[config.mk]
export PLATFORM = asap7
export DESIGN_NAME = shift_register
export DESIGN_NICKNAME = d
export VERILOG_FILES = /design/src/rtl/shift_register.sv
export SDC_FILE = /design/constraint.sdc
export NUM_CORES = 1
export LEC_CHECK = 0
export BUFFER_PORTS_ARGS = -buffer_cell BUFx2_ASAP7_75t_R
export CAP_MARGIN = 20
export CORE_ASPECT_RATIO = 0.7
export CORE_MARGIN = 1
export CORE_UTILIZATION = 62
export CORNER = BC
export DETAILED_ROUTE_END_ITERATION = 8
export PLACE_DENSITY = 0.95
export SLEW_MARGIN = 40
export SYNTH_ARGS = -nofsm -noshare
export SYNTH_HDL_FRONTEND = slang
export SYNTH_SLANG_ARGS = --single-unit
[constraint.sdc]
# times in ps, capacitances in fF
create_clock -name clk -period 170 [get_ports clk]
set_input_delay 34 -clock clk [delete_from_list [all_inputs] [get_ports clk]]
set_output_delay 34 -clock clk [all_outputs]
set_load 1 [all_outputs]
[src/rtl/shift_register.sv]
// Word-wide delay line: DEPTH enabled shifts carry dataIn to dataOut.
// Optional fill-status output `valid` is compiled in with SHIFT_REGISTER_VALID_EN.
module shift_register #(
    parameter int WIDTH = 8,
    parameter int DEPTH = 4
) (
    input  logic             clk,
    input  logic             rst,
    input  logic             enable,
    input  logic [WIDTH-1:0] dataIn,
    output logic [WIDTH-1:0] dataOut
`ifdef SHIFT_REGISTER_VALID_EN
    ,
    output logic             valid
`endif
);

    if (DEPTH < 1 || DEPTH > 64) begin : g_depth_check
        $error("shift_register: DEPTH must be in 1..64");
    end

    logic [WIDTH-1:0] stage_q [DEPTH];
    logic [WIDTH-1:0] stage_d [DEPTH];

    always_comb begin
        for (int k = 0; k < DEPTH; k++) begin
            stage_d[k] = stage_q[k];
        end
        if (enable) begin
            stage_d[0] = dataIn;
            for (int k = 1; k < DEPTH; k++) begin
                stage_d[k] = stage_q[k-1];
            end
        end
    end

    always_ff @(posedge clk or negedge rst) begin
        if (!rst) begin
            for (int k = 0; k < DEPTH; k++) begin
                stage_q[k] <= '0;
            end
        end else begin
            for (int k = 0; k < DEPTH; k++) begin
                stage_q[k] <= stage_d[k];
            end
        end
    end

    // Output is the oldest stage; no path from dataIn/enable reaches it combinationally.
    assign dataOut = stage_q[DEPTH-1];

`ifdef SHIFT_REGISTER_VALID_EN
    localparam int               CNT_W   = $clog2(DEPTH + 1);
    localparam logic [CNT_W-1:0] CNT_MAX = CNT_W'(DEPTH);

    logic [CNT_W-1:0] cnt_q;
    logic [CNT_W-1:0] cnt_d;
    logic             valid_q;

    // Saturates once every stage has been written from dataIn since reset.
    always_comb begin
        cnt_d = cnt_q;
        if (enable && (cnt_q != CNT_MAX)) begin
            cnt_d = cnt_q + CNT_W'(1);
        end
    end

    always_ff @(posedge clk or negedge rst) begin
        if (!rst) begin
            cnt_q   <= '0;
            valid_q <= 1'b0;
        end else begin
            cnt_q   <= cnt_d;
            valid_q <= (cnt_d == CNT_MAX);
        end
    end

    assign valid = valid_q;
`endif

endmodule

# Word level (Yosys, flattened, before mapping)
# Index checks and enable logic that the tools add are counted.
# word_totals
out_inout_bits	8
regBits	32
word_cells	4
input_bits	11

# Longest topological paths before layout
# Gate-level depths: netlist (run 1).
# depth
word_depth	0
depth_mapped	4
ltp_nobuf	2

# Worst setup path after synthesis (run 1)
# OpenSTA, ideal clock, no wires.
# synth_timing
kind	input -> register
start	input enable
end	register stage_q[16] in the netlist's numbering
required_time_ps	155.4
setup_ps	14.6
stages	4
n_path_buf	2
slack_ps	69.2
t_arrival_ps	86.2
cell_sequence	BUFx12f > BUFx12f > NAND2x1 > OA21x2
# synth_rtl
element	line	source
from (decl)	9	input logic enable,
to (signal, indexed assignment)	44	stage_q[k] <= stage_d[k];
to (decl)	22	logic [WIDTH-1:0] stage_q [DEPTH];

# Worst setup path after layout (run 1)
# layout_timing
start	register stage_q (netlist bit dataOut[7])
end	output dataOut[7]
# layout_rtl
element	line	source
to (decl)	11	output logic [WIDTH-1:0] dataOut
# No word-level cell between the ends.

==> results.tsv, run 1 <==
metric	value	unit
status	completed	
DR WL/cell	1.33	um
crit path max fanout	2	
Hold Path Cell Cnt	2	
num rows	17	
Final min period	139	ps
Slew headroom	66.8	%
Mapped Cells	136	
Seq/Total Area, Yosys	57.4	%
TritonRoute pass-1 iters	2	
Max H-tree Level	2	
Starting Density	66.6	%
Hold Path Class	in -> reg	
via count	1168	
Top FF cell, synth	DFFASRHQNx1	
Distinct cells, synth	11	
GRT overflow	0	
CTS Buffer Depth	2	
crit end category	output port	
Cell Area, Synth	21.1	sq um
top cell type by total area after synthesis	DFFASRHQNx1	
Die Ht	6.88	um
DRC Markers	0	
period utilization	81.8	%
largest net degree at the start of global routing	39	
count leader, synth	DFFASRHQNx1	
Synth area leaders	DFFASRHQNx1 57%, OA21x2 12%, NAND2x1 9.9%, BUFx12f 5.0%, INVx1 5.0%	
gr usage total	6.44	%
Die W	8.98	um
# setup viols final	0	
largest family of logic cells by synthesized area	compound AO/OA/AOI/OAI gates	
CTS sink count	32	
ratio of cells with drive above 1 in the final layout	31.1	%
syn avg cell area	0.155	sq um
global-route wire length before repair	486	um
Skew-Pair Late Insertion Delay	37	ps
Pleak	0.0101	uW
max-cap viol count	0	
P per Cell Area	24800	mW/mm^2
R2R Setup Slk	76	ps
Final Max Slew Viols	0	
vias in the first global route	1150	
Resize count post-CTS	0	
Worst Skew	2.35	ps
port buffer count	18	
CTS Hold Buffers Added	0	
Root Buffer	BUFx2	
nets	190	
Adder-Cell Fraction of Synth Area	0	%
post-synthesis xor/xnor area fraction	0	%
vias per inst	5.46	
I/O pins	19	
RSZ-0062 raised after global routing	no	
ys async rst share	100	%
fmax	7.19	GHz
worst endpoint required time	136	ps
worst hold slack	7.06	ps
Final Hold Fails	0	
Total Wirelength	285	um
area delta synth->final	12.7	%
antenna viol nets, final	0	
Compound-Gate Fraction of Synth Area	15.2	%
synth cell count leaders	32 x DFFASRHQNx1, 24 x INVx1, 24 x NAND2x1, 24 x OA21x2	
setup tns final	0	ps
FF-to-FF path depth	2	
Synth top area share	57.4	%
Worst-Margin Slew	106	ps
CTS buffer count	5	
clock slew at reported path FFs	21	ps
GP Congestion	0.489	
post-DP HPWL	193	um
DRT iter0 DRCs	35	
core area	31.7	sq um
worst vdd rail ir drop	5.80	mV
Setup CP Type	reg -> out	
ant diodes	0	
CTS tree	done	
die area	61.8	sq um
simple-gate portion of the synthesized area	13.3	%
FF+latch count, synth	32	
Arr. time, crit path	105	ps
critical path startpoint category	flop	
YS warnings	1	
post-CTS setup buffers	0	
[metrics by stage]
step	instances	worst slack [ps]	area, sq um	power, uW	utilization, %
2_1_floorplan	167	69.2	22.5	415	-
3_3_place_gp	206	44.3	23.1	422	72.9
3_5_place_dp	206	42.1	23.1	425	72.9
4_1_cts	214	30.0	23.8	592	75.0
5_1_grt	214	24.5	23.8	610	75.0
6_report	214	31.0	23.8	591	75.0
[per-layer routing]
layer,global-route usage [%],part of all wire (%),wire (um)
M4,3.81,8.4,24
M6,0,0,0
M7,0,0,0
M2,13.1,36,104
M3,11.9,50,143
M5,3.19,4.6,13
[logic make-up (layout without fill, tap and decap cells)]
group,count (synthesis),count (layout)
other cells,1,32
buf+inv,39,52
simple gates,32,32
flops,32,32
compound gates,32,32
[state kept, by name, indices dropped and copies added, names as in the netlist]
signal   flops
dataOut      8
stage_q     24
[area by class of cell]
class                      instances  area (sq um)
clock buffer                       8         0.685
fill                             165          7.92
inverter                          24          1.05
multi-input combinational         64          6.01
sequential                        32          12.1
tap                               34         0.991
tie                               32          1.40
timing repair buffer              20          1.55
[report_power, final]
part | leakage (uW) | internal (uW) | total (uW) | switching (uW)
logic | 0.00575 | 58.1 | 114 | 55.9
registers | 0.00387 | 282 | 304 | 22.3
clock network | 0.000457 | 80.7 | 172 | 91.6
total | 0.0101 | 421 | 591 | 170
[final timing paths]
check | from | end
worst max-delay path | dataOut[7]$_DFFE_PN0P_ | dataOut[7]
worst min-delay path | dataIn[5] | stage_q[29]$_DFFE_PN0P_
worst max register to register | stage_q[29]$_DFFE_PN0P_ | stage_q[21]$_DFFE_PN0P_
worst min register to register | stage_q[20]$_DFFE_PN0P_ | stage_q[12]$_DFFE_PN0P_
max in group asynchronous | rst | stage_q[18]$_DFFE_PN0P_
min in group asynchronous | rst | stage_q[31]$_DFFE_PN0P_
[cells in the final DEF (no fill, tap or decap)]
master / synthesis / routed
DFFASRHQNx1: 32 / 32
TIEHIx1: 1 / 32
BUFx2: 8 / 25
INVx1: 24 / 24
NAND2x1: 24 / 24
OA21x2: 24 / 24
NOR2x1: 8 / 8
AO21x2: 4 / 4
AO21x1: 4 / 4
BUFx8: 0 / 1
BUFx3: 3 / 1
BUFx6f: 0 / 1
[critical path: stages (launching register included)]
cell and delay (ps):
DFFASRHQNx1 42, INVx1 11, BUFx2 15
(Power assumes the default switching activity.)
==> run 2, diff against run 1 <==
--- a/config.mk
+++ b/config.mk
@@ -9,10 +9,10 @@
 export CAP_MARGIN = 20
 export CORE_ASPECT_RATIO = 0.7
 export CORE_MARGIN = 1
-export CORE_UTILIZATION = 62
+export CORE_UTILIZATION = 57
 export CORNER = BC
 export DETAILED_ROUTE_END_ITERATION = 8
-export PLACE_DENSITY = 0.95
+export PLACE_DENSITY = 0.92
 export SLEW_MARGIN = 40
 export SYNTH_ARGS = -nofsm -noshare
 export SYNTH_HDL_FRONTEND = slang
==> constraint.sdc (replaced) <==
# times in ps, capacitances in fF
create_clock -name clk -period 130 [get_ports clk]
set_input_delay 26 -clock clk [delete_from_list [all_inputs] [get_ports clk]]
set_output_delay 26 -clock clk [all_outputs]
set_load 1 [all_outputs]
==> run 2 against run 1 <==
  * Clock-buffer cell count stayed put
  * Global-route usage down 0.57 points
  * Sequential cell count did not move
  * First-iteration DRC count is 34% lower
  * Worst hold slack got worse by 5.8 ps
  * Design area increased by 5.6%
  * Setup slack got worse by 29 ps
  * Core utilization decreased by 3.5 points
==> results.tsv, run 2 (same netlist as run 1, synthesis figures left out) <==
metric	value	unit	change
Final Hold Fails	0		unchanged
worst endpoint required time	104	ps	was 136 ps
Worst-Margin Slew	105	ps	was 106 ps
GP Congestion	0.492		was 0.489
ratio of cells with drive above 1 in the final layout	36.1	%	was 31.1%
I/O pins	19		unchanged
ant diodes	0		unchanged
RSZ-0062 raised after global routing	yes		was no
# setup viols final	0		unchanged
port buffer count	18		unchanged
Skew-Pair Late Insertion Delay	37	ps	about the same
DRT iter0 DRCs	23		was 35
area delta synth->final	19.0	%	was 12.7%
CTS tree	done		unchanged
nets	204		was 190
GRT overflow	0		unchanged
Max H-tree Level	2		unchanged
Setup CP Type	reg -> out		unchanged
max-cap viol count	0		unchanged
Die W	9.28	um	was 8.98 um
vias in the first global route	1187		was 1150
crit end category	output port		unchanged
placed inst area	23.2	sq um	was 23.1 sq um
gr usage total	5.88	%	was 6.44%
TritonRoute pass-1 iters	2		unchanged
Worst Skew	3.23	ps	was 2.35 ps
Die Ht	7.09	um	was 6.88 um
P per Cell Area	31700	mW/mm^2	was 24800 mW/mm^2
total power	797	uW	was 591 uW
CTS buffer count	5		unchanged
Final min period	128	ps	
Hold Path Class	in -> async		was in -> reg
die area	65.8	sq um	was 61.8 sq um
Starting Density	60.1	%	was 66.6%
Arr. time, crit path	102	ps	was 105 ps
Root Buffer	BUFx2		unchanged
crit path max fanout	2		unchanged
Finished Layout Cells	230		was 214
Top reg by flops	stage_q		unchanged
DP Cell Count	208		was 206
DRC Markers	0		unchanged
via count	1202		was 1168
CTS Buffer Depth	2		unchanged
Largest register FFs	24		unchanged
FF-to-FF path depth	2		unchanged
core area	35.2	sq um	was 31.7 sq um
worst vdd rail ir drop	8.86	mV	was 5.80 mV
Total Wirelength	287	um	was 285 um
largest net degree at the start of global routing	41		was 39
critical path startpoint category	flop		unchanged
Final Max Slew Viols	0		unchanged
setup slack after layout	1.80	ps	was 31.0 ps
status	completed		unchanged
DP Worst Slack	13.0	ps	was 42.1 ps
post-DP HPWL	197	um	was 193 um
Pleak	0.0112	uW	was 0.0101 uW
antenna viol nets, final	0		unchanged
setup tns final	0	ps	unchanged
fmax	7.80	GHz	
design area	25.2	sq um	was 23.8 sq um
num rows	18		was 17
most frequent cells in the layout	32 x DFFASRHQNx1, 32 x TIEHIx1, 25 x BUFx2		unchanged
CTS sink count	32		unchanged
global-route wire length before repair	490	um	was 486 um
clock slew at reported path FFs	21	ps	about the same
vias per inst	5.23		was 5.46
DR WL/cell	1.25	um	was 1.33 um
Slew headroom	67.2	%	was 66.8%
period utilization	98.6	%	
## run 2: cell count changes in the layout (fill, tap and decap cells not counted)
cell / before / now
BUFx3: 1 / 14
BUFx6f: 1 / 2
## run 2: worst max-delay path, stage by stage, from the launching register on
cell         delay [ps]
DFFASRHQNx1          41
INVx1                10
BUFx3                14
## run 2: timing repair
item	4_1_cts	5_1_grt
gates resized for setup	1	7
setup endpoints to repair	2	8
setup buffers	1	5
hold buffers	4	4
hold endpoints to repair	4	4
pin swaps	0	0
## run 2: final timing paths
| check | startpoint | slack, ps | to |
|---|---|---|---|
| setup / recovery | dataOut[7]$_DFFE_PN0P_ | 2 | dataOut[7] |
| hold / removal | rst | 1 | stage_q[23]$_DFFE_PN0P_ |
| setup reg to reg | stage_q[25]$_DFFE_PN0P_ | 37 | stage_q[17]$_DFFE_PN0P_ |
| hold reg to reg | stage_q[15]$_DFFE_PN0P_ | 46 | dataOut[7]$_DFFE_PN0P_ |
| max in group asynchronous | rst | 103 | dataOut[4]$_DFFE_PN0P_ |
| min in group clk | dataIn[7] | 11 | stage_q[31]$_DFFE_PN0P_ |
## run 2: routing by layer
| metal | track usage [%] | vias up | wire [um] |
|---|---|---|---|
| M1 | - | 481 | - |
| M2 | 11.4 | 658 | 104 |
| M3 | 11.9 | 54 | 146 |
| M4 | 3.95 | 9 | 28 |
| M5 | 1.74 | 0 | 7 |
| M6 | 0 | 0 | 0 |
| M7 | 0 | - | 0 |
## run 2: power breakdown
group          switching, uW  internal [uW]  leakage (uW)  total (uW)
Clock                    118            106      0.000457         224
Sequential              29.2            369       0.00387         398
Combinational           77.5           97.3       0.00690         175
Total                    225            572        0.0112         797
## run 2: cell type report
cell class                 count  area [sq um]
tap                           36          1.05
clock buffer                   8         0.685
tie                           32          1.40
inverter                      24          1.05
multi-input combinational     64          6.01
timing repair buffer          34          2.83
fill                         167          10.0
sequential                    32          12.1
## run 2: metrics by stage
stage	utilization, %	hold WS (ps)
6_report	71.5	1.23
5_1_grt	71.5	1.60
4_1_cts	69.2	0.0969
3_5_place_dp	66.1	40.1
3_3_place_gp	66.1	40.0
2_1_floorplan	-	9.10
==> run 3, diff against run 2 <==
==> constraint.sdc (replaced) <==
# times in ps, capacitances in fF
create_clock -name clk -period 130 [get_ports clk]
set_input_delay 26 -clock clk [delete_from_list [all_inputs] [get_ports clk]]
set_output_delay 26 -clock clk [all_outputs]
set_load 5 [all_outputs]
==> run 3 against run 2 <==
  * The run now ends with negative setup slack unresolved
  * Die area unchanged
  * Wire length grew 2.1%
  * Cell count up 0.43%
  * Setup slack got worse by 5.5 ps
  * Power is 3.1% higher
  * Maximum frequency shrank 4.1%
  * Design area is 0.35% higher
  * Critical path depth unchanged
  * Sequential cell count stayed put
  * First-iteration DRC count grew 8.7%
  * Register-to-register slack lost 7 ps
  * Clock-buffer cell count stayed put
  * Largest cell class unchanged
  * Highest routed layer unchanged
==> results.tsv, run 3 (same netlist as run 1, synthesis figures left out) <==
metric	value	unit	change
P per Cell Area	32600	mW/mm^2	was 31700 mW/mm^2
largest net degree at the start of global routing	41		unchanged
failing checks	negative setup slack		
worst endpoint required time	104	ps	about the same
Pleak	0.0113	uW	was 0.0112 uW
worst vdd rail ir drop	8.98	mV	was 8.86 mV
global-route wire length before repair	495	um	was 490 um
fmax	7.48	GHz	was 7.80 GHz
# fillers	165		was 167
DRT iter0 DRCs	25		was 23
setup slack after layout	-3.68	ps	was 1.80 ps
vias per inst	5.29		was 5.23
Largest register FFs	24		unchanged
max-cap viol count	0		unchanged
gr usage total	5.94	%	was 5.88%
worst-path cell with the longest stage delay	DFFASRHQNx1		unchanged
clock slew at reported path FFs	22	ps	was 21 ps
Skew-Pair Late Insertion Delay	37	ps	about the same
status	complete, but fails checks		was completed
Setup CP Type	reg -> out		unchanged
CTS buffer count	5		unchanged
Hold Path Class	in -> async		unchanged
Die Ht	7.09	um	unchanged
crit path max fanout	2		unchanged
core area	35.2	sq um	unchanged
ant diodes	0		unchanged
I/O pins	19		unchanged
most frequent cells in the layout	32 x DFFASRHQNx1, 32 x TIEHIx1, 25 x BUFx2		unchanged
via count	1223		was 1202
worst path bufs/invs	2		unchanged
CP Cell Sequence	INVx1 > BUFx3		unchanged
RSZ-0062 raised after global routing	yes		unchanged
multi-input gate area in the final layout	6.01	sq um	unchanged
Final Hold Fails	0		unchanged
slowest stage delay, CP	42	ps	was 41 ps
Total Wirelength	293	um	was 287 um
post-DP HPWL	197	um	unchanged
reg2reg start	dataOut[3]$_DFFE_PN0P_		was stage_q[25]$_DFFE_PN0P_
DRC Markers	0		unchanged
CTS tree	done		unchanged
period utilization	103	%	was 98.6%
DP Cell Count	208		unchanged
num rows	18		unchanged
GRT overflow	0		unchanged
area delta synth->final	19.5	%	was 19.0%
Max H-tree Level	2		unchanged
Finished Layout Cells	231		was 230
# setup viols final	8		was 0
Final min period	134	ps	was 128 ps
GP Congestion	0.492		unchanged
Final Max Slew Viols	0		unchanged
Arr. time, crit path	108	ps	was 102 ps
CTS Buffer Depth	2		unchanged
Starting Density	60.1	%	unchanged
Slew headroom	66.7	%	was 67.2%
Top reg by flops	stage_q		unchanged
antenna viol nets, final	0		unchanged
family with the most delay on the worst path	flip-flops		unchanged
crit end category	output port		unchanged
critical path startpoint category	flop		unchanged
vias in the first global route	1205		was 1187
DR WL/cell	1.27	um	was 1.25 um
CTS sink count	32		unchanged
Worst Skew	3.35	ps	was 3.23 ps
TritonRoute pass-1 iters	2		unchanged
Storage cell area	12.1	sq um	unchanged
Worst-Margin Slew	106	ps	was 105 ps
setup tns final	-16.0	ps	was 0 ps
port buffer count	18		unchanged
ratio of cells with drive above 1 in the final layout	36.4	%	was 36.1%
Root Buffer	BUFx2		unchanged
Critical Path Start	dataOut[7]$_DFFE_PN0P_		unchanged
Die W	9.28	um	unchanged
die area	65.8	sq um	unchanged
nets	205		was 204
-- run 3: cell count changes in the layout (fill, tap and decap cells not counted) --
cell,before,now
BUFx3,14,15
-- run 3: final timing paths --
kind,to,slack (ps),cells past startpoint
max,dataOut[7],-4,2
min,stage_q[23]$_DFFE_PN0P_,0.6,1
max reg2reg,dataOut[3]$_DFFE_PN0P_,30,4
min reg2reg,dataOut[7]$_DFFE_PN0P_,46,2
max in group asynchronous,stage_q[12]$_DFFE_PN0P_,102,1
min in group clk,stage_q[31]$_DFFE_PN0P_,11,3
-- run 3: area by class of cell --
| type | instances | area share, % |
|---|---|---|
| tap | 36 | 4.16 |
| multi-input combinational | 64 | 23.8 |
| inverter | 24 | 4.16 |
| clock buffer | 8 | 2.72 |
| sequential | 32 | 48.1 |
| tie | 32 | 5.55 |
| timing repair buffer | 35 | 11.6 |
-- run 3: stage by stage --
stage / cell area [sq um] / total power [uW] / setup WS, ps / utilization (%) / hold slack (ps)
CTS: 24.8 / 816 / -4.40 / 70.4 / 0.0969
detailed placement: 23.2 / 577 / 13.0 / 66.1 / 40.1
finish: 25.2 / 822 / -3.68 / 71.8 / 0.564
floorplan: 22.5 / 563 / 37.2 / - / 9.10
global route: 25.2 / 846 / -8.42 / 71.8 / 1.60
global placement: 23.2 / 573 / 16.2 / 66.1 / 40.0
-- run 3: layer usage --
metal	routed length, um	track usage (%)
M7	0	0
M6	0	0
M4	28	4.01
M5	8	1.74
M3	151	12.0
M2	105	11.5
-- run 3: where the power goes --
| group | internal (uW) | switching, uW | leakage, uW |
|---|---|---|---|
| Sequential | 369 | 29.4 | 0.00387 |
| Clock | 106 | 119 | 0.000457 |
| Combinational | 100 | 98.1 | 0.00699 |
-- run 3: repair_timing --
| item | 4_1_cts | 5_1_grt |
|---|---|---|
| pin swaps | 0 | 0 |
| setup buffers | 5 | 2 |
| hold endpoints to repair | 4 | 4 |
| setup endpoints to repair | 8 | 8 |
| gates resized for setup | 8 | 0 |
| hold buffers | 4 | 4 |
